### src/rtl/alu_seq_if.sv
// Request/response bundle for alu_seq: operands, op select and Start in;
// registered result, ZCNO flags, Busy and Done out.
interface alu_seq_if #(
   parameter int WIDTH = 8
);
   logic [WIDTH-1:0] A;
   logic [WIDTH-1:0] B;
   logic [3:0]       FunSel;
   logic             Start;
   logic [WIDTH-1:0] OutALU;
   logic [3:0]       ZCNO;
   logic             Busy;
   logic             Done;

   modport master (
      output A, B, FunSel, Start,
      input  OutALU, ZCNO, Busy, Done
   );

   modport slave (
      input  A, B, FunSel, Start,
      output OutALU, ZCNO, Busy, Done
   );
endinterface

### src/rtl/alu_seq.sv
// Sequential ALU: single-cycle ops complete in IDLE, FunSel=F runs a shift-add
// multiplier over WIDTH cycles when ALU_SEQ_MUL_EN is defined (else F passes A).
module alu_seq #(
   parameter int WIDTH = 8
) (
   input  logic      CLK,
   input  logic      RST,
   alu_seq_if.slave  bus
);

`ifdef ALU_SEQ_MUL_EN
   localparam int CW = $clog2(WIDTH + 1);
   typedef enum logic [1:0] {
      IDLE = 2'b00,
      MUL  = 2'b01
   } state_t;
`else
   typedef enum logic [1:0] {
      IDLE = 2'b00
   } state_t;
`endif

   state_t           state_q, state_d;
   logic [WIDTH-1:0] outAlu_q, outAlu_d;
   logic [3:0]       zcno_q, zcno_d;
   logic             done_q, done_d;
   logic             busy;

`ifdef ALU_SEQ_MUL_EN
   logic [2*WIDTH-1:0] mcand_q, mcand_d;
   logic [WIDTH-1:0]   mplier_q, mplier_d;
   logic [2*WIDTH-1:0] prod_q, prod_d;
   logic [CW-1:0]      cnt_q, cnt_d;
   logic [2*WIDTH-1:0] prodNext;
   logic               lastIter;
   logic               goMul;
`endif

   logic [WIDTH-1:0] aluRes;
   logic [WIDTH:0]   sumExt;
   logic             aluC;
   logic             aluO;
   logic             aluKeepFlags;
   logic [3:0]       aluZcno;
   logic             cin;

   assign cin = zcno_q[2];

   // State and datapath registers
   always_ff @(posedge CLK) begin
      if (RST) begin
         state_q  <= IDLE;
         outAlu_q <= '0;
         zcno_q   <= 4'b0000;
         done_q   <= 1'b0;
`ifdef ALU_SEQ_MUL_EN
         mcand_q  <= '0;
         mplier_q <= '0;
         prod_q   <= '0;
         cnt_q    <= '0;
`endif
      end else begin
         state_q  <= state_d;
         outAlu_q <= outAlu_d;
         zcno_q   <= zcno_d;
         done_q   <= done_d;
`ifdef ALU_SEQ_MUL_EN
         mcand_q  <= mcand_d;
         mplier_q <= mplier_d;
         prod_q   <= prod_d;
         cnt_q    <= cnt_d;
`endif
      end
   end

   // Single-cycle operation result and flags; C and O default to held values
   always_comb begin
      aluRes       = bus.A;
      sumExt       = '0;
      aluC         = cin;
      aluO         = zcno_q[0];
      aluKeepFlags = 1'b0;
      case (bus.FunSel)
         4'h0: aluRes = bus.A;
         4'h1: aluRes = bus.B;
         4'h2: aluRes = ~bus.A;
         4'h3: aluRes = ~bus.B;
         4'h4: begin
            sumExt = {1'b0, bus.A} + {1'b0, bus.B};
            aluRes = sumExt[WIDTH-1:0];
            aluC   = sumExt[WIDTH];
            aluO   = (bus.A[WIDTH-1] == bus.B[WIDTH-1]) && (aluRes[WIDTH-1] != bus.A[WIDTH-1]);
         end
         4'h5: begin
            sumExt = {1'b0, bus.A} + {1'b0, bus.B} + {{WIDTH{1'b0}}, cin};
            aluRes = sumExt[WIDTH-1:0];
            aluC   = sumExt[WIDTH];
            aluO   = (bus.A[WIDTH-1] == bus.B[WIDTH-1]) && (aluRes[WIDTH-1] != bus.A[WIDTH-1]);
         end
         4'h6: begin
            sumExt = {1'b0, bus.A} + {1'b0, ~bus.B} + {{WIDTH{1'b0}}, 1'b1};
            aluRes = sumExt[WIDTH-1:0];
            aluC   = sumExt[WIDTH];
            aluO   = (bus.A[WIDTH-1] != bus.B[WIDTH-1]) && (aluRes[WIDTH-1] != bus.A[WIDTH-1]);
         end
         4'h7: aluRes = bus.A & bus.B;
         4'h8: aluRes = bus.A | bus.B;
         4'h9: aluRes = bus.A ^ bus.B;
         4'hA: begin
            aluRes = {bus.A[WIDTH-2:0], 1'b0};
            aluC   = bus.A[WIDTH-1];
         end
         4'hB: begin
            aluRes = {1'b0, bus.A[WIDTH-1:1]};
            aluC   = bus.A[0];
         end
         4'hC: begin
            aluRes = {bus.A[WIDTH-1], bus.A[WIDTH-1:1]};
            aluC   = bus.A[0];
         end
         4'hD: begin
            aluRes = {bus.A[WIDTH-2:0], cin};
            aluC   = bus.A[WIDTH-1];
         end
         4'hE: begin
            aluRes = {cin, bus.A[WIDTH-1:1]};
            aluC   = bus.A[0];
         end
`ifndef ALU_SEQ_MUL_EN
         4'hF: aluKeepFlags = 1'b1;
`endif
         default: aluRes = bus.A;
      endcase
      aluZcno = aluKeepFlags ? zcno_q
                             : {(aluRes == '0), aluC, aluRes[WIDTH-1], aluO};
   end

`ifdef ALU_SEQ_MUL_EN
   assign goMul    = bus.Start && (bus.FunSel == 4'hF);
   assign lastIter = (cnt_q == CW'(WIDTH - 1));
   assign prodNext = prod_q + (mplier_q[0] ? mcand_q : '0);
`endif

   // Next-state logic; any unused encoding falls back to IDLE
   always_comb begin
      state_d = IDLE;
      case (state_q)
`ifdef ALU_SEQ_MUL_EN
         IDLE:    state_d = goMul ? MUL : IDLE;
         MUL:     state_d = lastIter ? IDLE : MUL;
`else
         IDLE:    state_d = IDLE;
`endif
         default: state_d = IDLE;
      endcase
   end

   // Output and datapath next values
   always_comb begin
      outAlu_d = outAlu_q;
      zcno_d   = zcno_q;
      done_d   = 1'b0;
      busy     = 1'b0;
`ifdef ALU_SEQ_MUL_EN
      mcand_d  = mcand_q;
      mplier_d = mplier_q;
      prod_d   = prod_q;
      cnt_d    = cnt_q;
`endif
      case (state_q)
         IDLE: begin
`ifdef ALU_SEQ_MUL_EN
            if (goMul) begin
               mcand_d  = {{WIDTH{1'b0}}, bus.A};
               mplier_d = bus.B;
               prod_d   = '0;
               cnt_d    = '0;
            end else if (bus.Start) begin
`else
            if (bus.Start) begin
`endif
               outAlu_d = aluRes;
               zcno_d   = aluZcno;
               done_d   = 1'b1;
            end
         end
`ifdef ALU_SEQ_MUL_EN
         MUL: begin
            busy     = 1'b1;
            prod_d   = prodNext;
            mcand_d  = {mcand_q[2*WIDTH-2:0], 1'b0};
            mplier_d = {1'b0, mplier_q[WIDTH-1:1]};
            cnt_d    = cnt_q + CW'(1);
            if (lastIter) begin
               // O is not touched by the multiply; C flags a truncated product
               outAlu_d = prodNext[WIDTH-1:0];
               zcno_d   = {(prodNext[WIDTH-1:0] == '0), |prodNext[2*WIDTH-1:WIDTH],
                           prodNext[WIDTH-1], zcno_q[0]};
               done_d   = 1'b1;
               cnt_d    = '0;
            end
         end
`endif
         default: ;
      endcase
   end

   assign bus.OutALU = outAlu_q;
   assign bus.ZCNO   = zcno_q;
   assign bus.Done   = done_q;
   assign bus.Busy   = busy;

endmodule

### src/flat_wrapper.sv
// flat-port wrapper written by rule: the top's interface ports become plain ports
module alu_seq_flat 
#(
   parameter int WIDTH = 8
)
  (CLK, RST, bus_A, bus_B, bus_FunSel, bus_Start, bus_OutALU, bus_ZCNO, bus_Busy, bus_Done);
  alu_seq_if #(.WIDTH(WIDTH)) bus_i ();
  input  logic CLK;
  input  logic RST;
  input wire logic [$bits(bus_i.A)-1:0] bus_A;
  input wire logic [$bits(bus_i.B)-1:0] bus_B;
  input wire logic [$bits(bus_i.FunSel)-1:0] bus_FunSel;
  input wire logic [$bits(bus_i.Start)-1:0] bus_Start;
  output wire logic [$bits(bus_i.OutALU)-1:0] bus_OutALU;
  output wire logic [$bits(bus_i.ZCNO)-1:0] bus_ZCNO;
  output wire logic [$bits(bus_i.Busy)-1:0] bus_Busy;
  output wire logic [$bits(bus_i.Done)-1:0] bus_Done;
  assign bus_i.A = bus_A;
  assign bus_i.B = bus_B;
  assign bus_i.FunSel = bus_FunSel;
  assign bus_i.Start = bus_Start;
  assign bus_OutALU = bus_i.OutALU;
  assign bus_ZCNO = bus_i.ZCNO;
  assign bus_Busy = bus_i.Busy;
  assign bus_Done = bus_i.Done;
  alu_seq #(.WIDTH(WIDTH)) u_core (.CLK(CLK), .RST(RST), .bus(bus_i));
endmodule
### config.mk
export PLATFORM = ihp-sg13g2
export DESIGN_NAME = alu_seq_flat
export DESIGN_NICKNAME = d
export VERILOG_FILES = /design/src/rtl/alu_seq_if.sv /design/src/rtl/alu_seq.sv /design/src/flat_wrapper.sv
export SDC_FILE = /design/constraint.sdc
export NUM_CORES = 1
export LEC_CHECK = 0
export BUFFER_PORTS_ARGS = -buffer_cell sg13g2_buf_2
export CORE_MARGIN = 17
export CORE_UTILIZATION = 25
export CTS_CLUSTER_DIAMETER = 100
export DETAILED_ROUTE_END_ITERATION = 12
export SYNTH_ARGS = -nofsm -noshare
export SYNTH_HDL_FRONTEND = slang
export SYNTH_SLANG_ARGS = --single-unit
### constraint.sdc
create_clock -name CLK -period 2.1 [get_ports CLK]
set_input_delay 0.42 -clock CLK [delete_from_list [all_inputs] [get_ports CLK]]
set_output_delay 0.42 -clock CLK [all_outputs]
set_load 0.01 [all_outputs]
# == After elaboration in Yosys (flattened, before gate mapping) ==
# Index checks and enable logic that the tools add are counted.
# classes
addsub,4
n_eq_ne,20
mux,5
bitwise,6
n_reduce_logical,11
# op_table
cell,count
one-hot mux 8 bit (14 select lines),1
"== test 4 bit, second input constant",8
adder 8 x 8 -> 9 bit,2
"== test 4 x 3 -> 1 bit, second input constant",4
NOT 8 bit,2
adder 9 x 1 -> 9 bit,1
"adder 9 x 1 -> 9 bit, second input constant",1
bitwise AND 8 bit,1
"== test 4 x 2 -> 1 bit, second input constant",2
zero test 8 bit,1
OR 8 bit,1
XOR 8 bit,1
AND reduction 3 bit,2
one-hot mux 1 bit (5 select lines),1
nonzero test 5 bit,1
"== test 4 x 1 -> 1 bit, second input constant",1
!= test 1 bit,4
logical AND 1 bit,3
one-hot mux 1 bit (3 select lines),1
nonzero test 3 bit,1
OR reduction 3 bit,1
2-to-1 mux 1 bit,2
AND reduction 2 bit,1
OR reduction 2 bit,1
2 further kinds,2
# word_totals
ff_bits,13
inputBits,23
out_inout_bits,14
elab_cells,51

# == Longest topological paths before layout ==
# Gate-level depths: netlist (run 1).
# logic_depth
word_depth,6
mapped_depth,12
ltp_nobuf,9

# == Least setup slack after synthesis (run 1) ==
# OpenSTA, ideal clock, no wires.
# synth_path
kind,input to register
start,in bus_B[1]
end,"reg u_core.zcno_q[3], in the netlist u_core.bus.ZCNO[3]"
setup_ns,0.118
t_arrival_ns,1.778
required_ns,1.982
setup_slack_ns,0.204
cell_stages,10
path_buffers,1
cell_sequence,buf_16 nand2b_2 a221oi_1 o21ai_1 a221oi_1 or4_1 and4_1 nand4_1 nor3_2 a21o_1
# synth_between
elab_chain_cells,5
word_cells_on_any_way,10
cone_classes,add/sub (4); mux (1); bitwise (4); reduce/logical (1)
# synth_lines
element,line_no,text
start: declaration,flat_wrapper.sv:11,input wire logic [$bits(bus_i.B)-1:0] bus_B;
NOT 8 bit,"alu_seq.sv:87, alu_seq.sv:101",
adder 8 x 8 -> 9 bit,alu_seq.sv:101,"sumExt = {1'b0, bus.A} + {1'b0, ~bus.B} + {{WIDTH{1'b0}}, 1'b1};"
adder 9 x 1 -> 9 bit,alu_seq.sv:101,
one-hot mux 8 bit (14 select lines) *,alu_seq.sv:83,case (bus.FunSel)
zero test 8 bit *,alu_seq.sv:135,": {(aluRes == '0), aluC, aluRes[WIDTH-1], aluO};"
end signal: assignment,alu_seq.sv:65,zcno_q <= zcno_d;
end: declaration,alu_seq.sv:25,"logic [3:0] zcno_q, zcno_d;"
# Every way passes the cells marked *; elsewhere a longest branch is shown, timed or not.
# A chain may end at the register's enable or synchronous reset.

# == Worst setup path after layout (run 1) ==
# layout_path
start,in bus_A[1]
end,"reg u_core.zcno_q[3], in the netlist u_core.bus.ZCNO[3]"
# layout_between
elab_chain_cells,4
word_cells_on_any_way,10
cone_classes,add/sub (4); mux (1); bitwise (4); reduce/logical (1)
# layout_lines
element,line_no,text
start: declaration,flat_wrapper.sv:10,input wire logic [$bits(bus_i.A)-1:0] bus_A;
adder 8 x 8 -> 9 bit (on tied branches),"alu_seq.sv:101, alu_seq.sv:89, alu_seq.sv:95",
adder 9 x 1 -> 9 bit (on tied branches),"alu_seq.sv:101, alu_seq.sv:95",
one-hot mux 8 bit (14 select lines) *,alu_seq.sv:83,
zero test 8 bit *,alu_seq.sv:135,
# Marked as above.

==> results.py, run 1 <==
metrics = {
    "global_route": {
        "grt_max_degree": 9,
        "antenna_found_initial": 0,
        "gr-usage-all-layers_pct": 5.42,
        "grt_pass1_wl_um": 20100,
        "grt_pass1_vias": 3270,
        "grt_remaining_overflow": 0,
    },
    "run": {
        "drv_cap": 0,
    },
    "floorplanning": {
        "taps": 0,
        "start_util_pct": 25.9,
        "rows": 36,
        "ios": 37,
        "core_um2": 19100,
        "fp.dieH_um": 175,
        "die-width_um": 175,
        "die_area_um2": 30500,
    },
    "clock_network": {
        "clock_tree.root_cell": "buf_8",
        "cts.sinks": 13,
        "cts_resized": 0,
        "clock_latency_ns": 0.13,
        "htree_levels": 1,
        "cts_tree": "done",
        "numCtsBuffers": 3,
        "hold_buffers": 0,
        "cts_buffer_depth": 2,
        "path_clk_slew_ns": 0.03,
    },
    "place": {
        "routabilityCongestion": 0.468,
        "place_area_um2": 5360,
        "dp.cells": 518,
        "port_buffers": 35,
        "hpwl_um": 10500,
    },
    "logic_synthesis": {
        "syn_area_um2": 4940,
        "synth.avg_cell_area_um2": 11.1,
        "yosys.area.top_type": "dfrbpq_1",
        "ys_ff_latch": 13,
        "synth_cell_types": 39,
        "syn_inst": 446,
        "synthFlopType": "dfrbpq_1",
        "ys_seq_area_share_pct": 12.9,
        "ys_warn_count": 1,
        "synthTopCellsByArea": "dfrbpq_1, o21ai_1, nor2_1, a21oi_1, nand2_1",
        "synth_top_area_share_pct": 12.9,
    },
    "cells_and_area": {
        "syn2layout_area_growth_pct": 10.4,
        "nNetsFinal": 548,
        "antenna_cells": 0,
        "fillers": 1367,
        "finalInstanceArea_um2": 5460,
        "stdcell_count": 524,
        "layout-drive-gt1-share_pct": 9.92,
    },
    "sta": {
        "rsz0062_at_grt": "no",
        "min_period_over_period_pct": 93.4,
        "drv_fanout": 0,
        "final_max_slew_viol_count": 0,
        "fin_hold_ws_ns": 0.302,
        "skew_ns": 0.000196,
        "worst_pin_slew_ns": 0.234,
        "hold_violations": 0,
        "setup_viol": 0,
        "fmax_mhz": 510,
        "slew_headroom_pct": 90.7,
        "period_needed_ns": 1.96,
    },
    "detailed_routing": {
        "routed_via_density": 6.48,
        "vias": 3397,
        "firstDrtPassIters": 5,
        "drt_iter0_drc": 245,
        "wl_um": 12500,
        "wl_per_cell_um": 23.8,
        "ant_nets": 0,
        "drc": 0,
    },
    "worst_setup_path": {
        "path_cells": "buf_2 -> xor2_1 -> and4_1 -> and4_1 -> a221oi_1 -> buf_1 -> xnor2_1 -> a221oi_1 -> buf_2 -> nand4_1 -> nor3_2 -> a21o_1",
        "cp_slowest_cell": "and4_1",
        "cp.required_ns": 2.11,
        "critPathLaunchType": "input pin",
        "criticalPathCategory": "in -> reg",
        "cp-end-kind": "flip-flop",
        "cpPeakStageDelay_ns": 0.22,
        "critPathMaxFanout": 8,
        "cp.arrival_ns": 1.97,
    },
    "hold_path": {
        "hold_class": "reg -> reg",
    },
    "pwr": {
        "pwr_density_cell_nw_per_um2": 168,
        "vdd_drop_max_mv": 1.20,
        "power_uw": 919,
        "p_leak_uw": 0.859,
    },
    "outcome": {
        "status": "completed",
    },
}
==> cells by family after synthesis <==
family,share of synthesized area (%)
buffers and inverters,12.3
other,0.294
xor gates and xnor gates,5.00
and+or+nand+nor,38.5
muxes,4.04
AOI/OAI and AO/OA,26.9
DFF,12.9
==> worst paths after layout <==
path	to	start	cells past startpoint	slack (ns)
setup / recovery	u_core.bus.ZCNO[3]	bus_A[1]	12	0.14
hold / removal	u_core.bus.OutALU[5]	u_core.bus.OutALU[5]	2	0.30
setup reg to reg	u_core.bus.ZCNO[3]	u_core.bus.ZCNO[2]	10	0.48
hold reg to reg	u_core.bus.OutALU[5]	u_core.bus.OutALU[5]	2	0.30
==> state kept, by name, summed over array words and instances (netlist names) <==
| signal | cells |
|---|---|
| u_core.bus.ZCNO | 4 |
| u_core.bus.Done | 1 |
| u_core.bus.OutALU | 8 |
==> final cells by class <==
type,instances,area (um^2),area share [%]
clock buffers,3,70.8,1.30
inverters,15,94.3,1.73
tie cells,14,102,1.86
multi-input cells,368,3680,67.4
repair buffers,110,867,15.9
flip-flops and latches,13,637,11.7
clock inverters,1,5.44,0.0998
==> per-layer routing <==
| metal | up-vias | GRT usage (%) | wire length [um] |
|---|---|---|---|
| Metal4 | 0 | 0.266 | 1000 |
| Metal3 | 171 | 7.48 | 5030 |
| Metal2 | 1501 | 14.9 | 6450 |
| Metal5 | - | 0 | 0 |
| Metal1 | 1725 | - | - |
==> Yosys cell counts (all sizes together), types with 10 or more instances <==
cell,count
nor2,52
xnor2,12
o21ai,49
nor3,19
buf,48
a221oi,17
nand3,19
inv,15
a21o,10
mux2,11
nand2,39
dfrbpq,13
nor2b,18
a22oi,20
nand2b,12
a21oi,32
and2,14
==> through the flow <==
stage | util, % | setup TNS, ns | setup WS [ns]
after CTS | 28.5 | 0 | 0.0903
after detailed placement | 28.1 | -0.0397 | -0.0397
final | 28.6 | 0 | 0.139
after floorplan | - | 0 | 0.204
after global placement | 28.1 | 0 | 0.0125
after global routing | 28.6 | 0 | 0.00230
==> power by group <==
part           internal (uW)  switching [uW]  total [uW]
clock                    107            59.4         167
combinational            162             229         391
sequential               356            5.76         361
total                    624             294         919
==> what timing repair did <==
action	in CTS	in global routing
endpoints found under the hold margin	0	0
endpoints found under the setup margin	0	1
setup buffers	0	2
==> critical path: cells and delay by family <==
| family | cells | cell delay, ns |
|---|---|---|
| AND/OR/NAND/NOR | 4 | 0.63 |
| buffers and inverters | 3 | 0.35 |
| AO/OA/AOI/OAI | 3 | 0.31 |
| XOR/XNOR | 2 | 0.26 |
==> cells in the final DEF (no fill, tap or decap), types with 2 or more instances in the layout <==
cell type / instances
xnor2_1: 12
mux2_1: 11
nand2_2: 2
a21o_1: 10
nand2b_1: 11
nand3_1: 19
nor2b_1: 15
nor2b_2: 3
tiehi: 13
or4_1: 3
nand4_1: 6
and4_1: 4
a21oi_1: 31
or2_1: 8
nor4_1: 5
nor3_1: 18
o21ai_1: 49
xor2_1: 5
a221oi_1: 17
buf_8: 3
or3_1: 4
nor2_1: 51
and2_1: 14
nand3b_1: 7
buf_1: 72
a22oi_1: 20
nand2_1: 37
dfrbpq_1: 13
inv_1: 15
buf_2: 38
(Power assumes the default switching activity.)
==> run 2: changes to the inputs <==
Settings changed: CELL_PAD_IN_SITES_DETAIL_PLACEMENT from default to 1, CELL_PAD_IN_SITES_GLOBAL_PLACEMENT from default to 1, PLACE_DENSITY_LB_ADDON from default to 0.1.
==> run 2 against run 1 <==
  * Count of clock-buffer cells in the layout stayed put
  * Non-clock buffer count is 25 higher
  * Total power is 3.7% higher
  * Sequential cell count stayed put
  * Die area stayed put
  * Sequential power hardly changed
  * First-iteration DRC count is 36% lower
  * Utilization is 1.3 points higher
  * Setup slack worse by 0.019 ns
  * Global-route usage is 1.0 points higher
  * Critical endpoint unchanged
  * Worst hold slack better by 0.0027 ns
==> results.py, run 2 (synthesis gave the netlist of run 1 again) <==
metrics = {
    "detailed_routing": {
        "wl_per_cell_um": 26.9,
        "wl_metal4_um": 207,
        "routed_via_density": 6.08,
        "drt_iter0_drc": 156,
        "wl_um": 14800,
        "ant_nets": 0,
        "drc": 0,
        "vias": 3336,
        "metal2Wirelength_um": 7950,
        "firstDrtPassIters": 4,
        "route.metal3.wl_um": 6600,
    },
    "place": {
        "routabilityCongestion": 0.462,
        "place_area_um2": 5560,
        "port_buffers": 35,
        "hpwl_um": 12300,
    },
    "hold_path": {
        "hold_class": "reg -> reg",
        "min_path_cells": 2,
    },
    "cells_and_area": {
        "largest_reg_flops": 8,
        "antenna_cells": 0,
        "nNetsFinal": 573,
        "syn2layout_area_growth_pct": 15.4,
        "fillers": 1564,
        "ff_latch_area_um2": 637,
        "multiInputGateArea_um2": 3680,
        "layout-drive-gt1-share_pct": 13.1,
        "layout_commonest_cell": "buf_1",
        "finalInstanceArea_um2": 5700,
        "fin_util_pct": 29.9,
        "final_cell_mix": "buf_1, buf_2, nor2_1",
    },
    "outcome": {
        "status": "completed",
    },
    "sta": {
        "worst_pin_slew_ns": 0.231,
        "period_needed_ns": 1.98,
        "fmax_mhz": 505,
        "fin_hold_ws_ns": 0.305,
        "slew_headroom_pct": 90.8,
        "hold_violations": 0,
        "drv_fanout": 0,
        "skew_ns": 0.00196,
        "final_max_slew_viol_count": 0,
        "setup_viol": 0,
        "tns_ns": 0,
        "min_period_over_period_pct": 94.3,
    },
    "floorplanning": {
        "core_um2": 19100,
        "fp.dieH_um": 175,
        "rows": 36,
        "die-width_um": 175,
        "start_util_pct": 25.9,
        "ios": 37,
        "taps": 0,
        "die_area_um2": 30500,
    },
    "clock_network": {
        "cts.sinks": 13,
        "hold_buffers": 0,
        "path_clk_slew_ns": 0.03,
        "clock_latency_ns": 0.13,
        "cts_tree": "done",
        "cts_buffer_depth": 2,
        "htree_levels": 1,
        "numCtsBuffers": 3,
        "clock_tree.root_cell": "buf_8",
    },
    "global_route": {
        "grt_remaining_overflow": 0,
        "grt_max_degree": 9,
        "antenna_found_initial": 0,
        "gr-usage-all-layers_pct": 6.46,
        "grt_pass1_wl_um": 23500,
        "grt_pass1_vias": 3617,
    },
    "run": {
        "drv_cap": 0,
    },
    "worst_setup_path": {
        "path_delay_family": "simple AND/OR/NAND/NOR gates",
        "critPathLaunchType": "input pin",
        "cpPeakStageDelay_ns": 0.24,
        "criticalPathCategory": "in -> reg",
        "cp.arrival_ns": 1.99,
        "critPathMaxFanout": 8,
        "path_buf_inv": 3,
        "crit_top_cell": "buf_2",
        "cp-end-kind": "flip-flop",
        "cp.required_ns": 2.11,
        "path_cells": "buf_2 -> xor2_1 -> and4_2 -> and4_1 -> a221oi_1 -> buf_2 -> xnor2_1 -> a221oi_1 -> buf_2 -> nand4_1 -> nor3_2 -> a21o_1",
        "reg2regPathDepth": 10,
        "path_depth": 12,
        "cp_slowest_cell": "and4_2",
    },
    "pwr": {
        "vdd_drop_max_mv": 1.90,
        "p_leak_uw": 0.792,
        "pwr_density_cell_nw_per_um2": 167,
        "power_uw": 953,
    },
}
run 2: changes by cell type in the layout (fill, tap and decap cells not counted):
cell,previous run,this run
buf_2,38,55
buf_1,72,78
buf_8,3,5
and4_1,4,3
and4_2,0,1
run 2: stage by stage:
stage / worst slack [ns] / instances
after floorplan: 0.204 / 458
after CTS: 0.0409 / 542
after global routing: -0.0157 / 549
after detailed placement: -0.0896 / 538
after global placement: -0.0661 / 538
final: 0.120 / 549
run 2: where the power goes:
part / total (uW) / switching [uW] / internal [uW]
registers: 362 / 6.42 / 356
logic: 424 / 244 / 180
clock network: 167 / 59.6 / 107
total: 953 / 310 / 642
run 2: area by class of cell:
type | instances | area share [%]
tie cells | 14 | 1.78
repair buffers | 135 | 19.5
clock inverters | 1 | 0.0955
inverters | 15 | 1.65
flip-flops and latches | 13 | 11.2
multi-input cells | 368 | 64.6
clock buffers | 3 | 1.24
run 2: path summary, 6_finish.rpt:
path | end | slack [ns] | startpoint
setup / recovery | u_core.bus.ZCNO[3] | 0.12 | bus_A[1]
hold / removal | u_core.bus.OutALU[5] | 0.31 | u_core.bus.OutALU[5]
setup reg to reg | u_core.bus.ZCNO[3] | 0.38 | u_core.bus.ZCNO[2]
hold reg to reg | u_core.bus.OutALU[5] | 0.31 | u_core.bus.OutALU[5]
run 2: per-layer routing:
metal   up-vias  track usage (%)  part of all wire, %
Metal1     1768                -                    -
Metal2     1516             16.3                   54
Metal3       52             10.3                   45
Metal4        0                0                  1.4
Metal5        -                0                    0
run 2: repair_timing:
item                       4_1_cts  5_1_grt
hold endpoints to repair         0        0
setup buffers                    0        7
gates resized for setup          0        2
setup endpoints to repair        0        5
run 2: worst reg2reg max path, stage by stage, from the launching register on:
cell      delay (ns)
dfrbpq_1        0.27
and4_2          0.25
and4_1          0.17
a221oi_1        0.05
buf_2           0.12
xnor2_1         0.10
a221oi_1        0.16
buf_2           0.13
nand4_1         0.14
nor3_2          0.11
a21o_1          0.11
==> run 3: changes to the inputs <==
Settings changed: CTS_BUF_LIST from default to sg13g2_buf_2, SKIP_CTS_REPAIR_TIMING from default to 1.
==> run 3 against run 2 <==
  * Fmax rose by 1.5%
  * Non-clock buffer count shrank 4
  * Worst hold slack better by 0.012 ns
  * Via count grew 0.12%
  * Clock power fell by 50%
  * Utilization shrank 0.42 points
  * Critical path depth did not move
  * Largest cell class unchanged
==> results.py, run 3 (synthesis gave the netlist of run 1 again) <==
metrics = {
    "detailed_routing": {
        "wl_um": 14700,
        "ant_nets": 0,
        "route.metal3.wl_um": 6640,
        "vias": 3340,
        "drt_iter0_drc": 171,
        "routed_via_density": 6.13,
        "firstDrtPassIters": 4,
        "wl_per_cell_um": 27.0,
        "wl_metal4_um": 202,
        "metal2Wirelength_um": 7840,
        "drc": 0,
    },
    "clock_network": {
        "cts_buffer_depth": 2,
        "htree_levels": 1,
        "numCtsBuffers": 3,
        "cts_tree": "done",
        "clock_latency_ns": 0.18,
        "clock_tree.root_cell": "buf_2",
        "path_clk_slew_ns": 0.07,
        "cts.sinks": 13,
    },
    "global_route": {
        "grt_pass1_vias": 3615,
        "grt_pass1_wl_um": 23500,
        "grt_remaining_overflow": 0,
        "antenna_found_initial": 0,
        "grt_max_degree": 9,
        "gr-usage-all-layers_pct": 6.45,
    },
    "pwr": {
        "p_switching_uw": 302,
        "power_uw": 861,
        "internal_power_uw": 558,
        "p_sw_share_pct": 35.1,
        "share_comb_of_total_power_pct": 48.8,
        "pwr_density_cell_nw_per_um2": 153,
        "power.share.clock_pct": 9.7,
        "p_seq_share_pct": 41.6,
        "p_leak_uw": 0.794,
        "vdd_drop_max_mv": 1.32,
    },
    "sta": {
        "rsz0062_at_grt": "no",
        "tns_ns": 0,
        "setup_viol": 0,
        "fmax_mhz": 513,
        "min_period_over_period_pct": 92.9,
        "period_needed_ns": 1.95,
        "worst_pin_slew_ns": 0.232,
        "fin_hold_ws_ns": 0.317,
        "hold_violations": 0,
        "skew_ns": 0.00827,
        "drv_fanout": 0,
        "slew_headroom_pct": 90.7,
        "final_max_slew_viol_count": 0,
    },
    "floorplanning": {
        "die_area_um2": 30500,
        "fp.dieH_um": 175,
        "start_util_pct": 25.9,
        "taps": 0,
        "rows": 36,
        "ios": 37,
        "die-width_um": 175,
        "core_um2": 19100,
    },
    "cells_and_area": {
        "layout-drive-gt1-share_pct": 12.5,
        "finalInstanceArea_um2": 5620,
        "final_cell_mix": "buf_1, buf_2, nor2_1",
        "layout_commonest_cell": "buf_1",
        "antenna_cells": 0,
        "fillers": 1574,
        "syn2layout_area_growth_pct": 13.8,
        "largest_reg_flops": 8,
        "nNetsFinal": 569,
    },
    "worst_setup_path": {
        "cp.required_ns": 2.16,
        "critPathLaunchType": "input pin",
        "cp.arrival_ns": 2.01,
        "cp-end-kind": "flip-flop",
        "criticalPathCategory": "in -> reg",
        "critPathMaxFanout": 8,
    },
    "place": {
        "hpwl_um": 12300,
        "routabilityCongestion": 0.462,
        "place_area_um2": 5560,
        "port_buffers": 35,
    },
    "hold_path": {
        "hold_class": "reg -> reg",
    },
    "outcome": {
        "status": "completed",
    },
    "run": {
        "drv_cap": 0,
    },
}
-- run 3: worst paths after layout --
kind	endpoint	slack, ns	cells past startpoint	from
setup / recovery	u_core.bus.ZCNO[3]	0.15	12	bus_A[1]
setup reg to reg	u_core.bus.ZCNO[3]	0.32	10	u_core.bus.ZCNO[2]
hold / removal	u_core.bus.OutALU[5]	0.32	2	u_core.bus.OutALU[5]
hold reg to reg	u_core.bus.OutALU[5]	0.32	2	u_core.bus.OutALU[5]
-- run 3: worst max-delay path, cell delays in order --
cell,delay (ns)
buf_2,0.10
xor2_1,0.14
and4_1,0.25
and4_1,0.18
a221oi_1,0.05
buf_2,0.12
xnor2_1,0.10
a221oi_1,0.16
buf_2,0.14
nand4_1,0.14
nor3_2,0.11
a21o_1,0.11
-- run 3: layout make-up --
type                            instances  area, um^2  area share (%)
Multi-Input combinational cell        368        3680            65.4
Timing Repair Buffer                  131        1080            19.2
Sequential cell                        13         637            11.3
Tie cell                               14         102            1.81
Inverter                               15        94.3            1.68
Clock buffer                            3        27.2           0.484
Clock inverter                          1        5.44          0.0968
-- run 3: through the flow --
stage	cells	utilization [%]	worst slack [ns]
3_3_place_gp	538	29.2	-0.0661
4_1_cts	542	29.3	0.0949
5_1_grt	545	29.5	0.0183
2_1_floorplan	458	-	0.204
3_5_place_dp	538	29.2	-0.0896
6_report	545	29.5	0.149
-- run 3: power groups by stage --
stage | clock network, uW | logic (uW) | registers [uW]
2_1_floorplan | 0 | 278 | 367
3_3_place_gp | 0 | 414 | 365
3_5_place_dp | 0 | 416 | 365
4_1_cts | 90.4 | 418 | 357
5_1_grt | 96.7 | 473 | 358
6_report | 83.4 | 420 | 358
-- run 3: per-layer routing --
layer | up-vias | share of wire [%] | track usage [%]
Metal3 | 55 | 45 | 10.3
Metal2 | 1520 | 53 | 16.2
Metal1 | 1761 | - | -
Metal5 | - | 0.095 | 0
Metal4 | 4 | 1.4 | 0
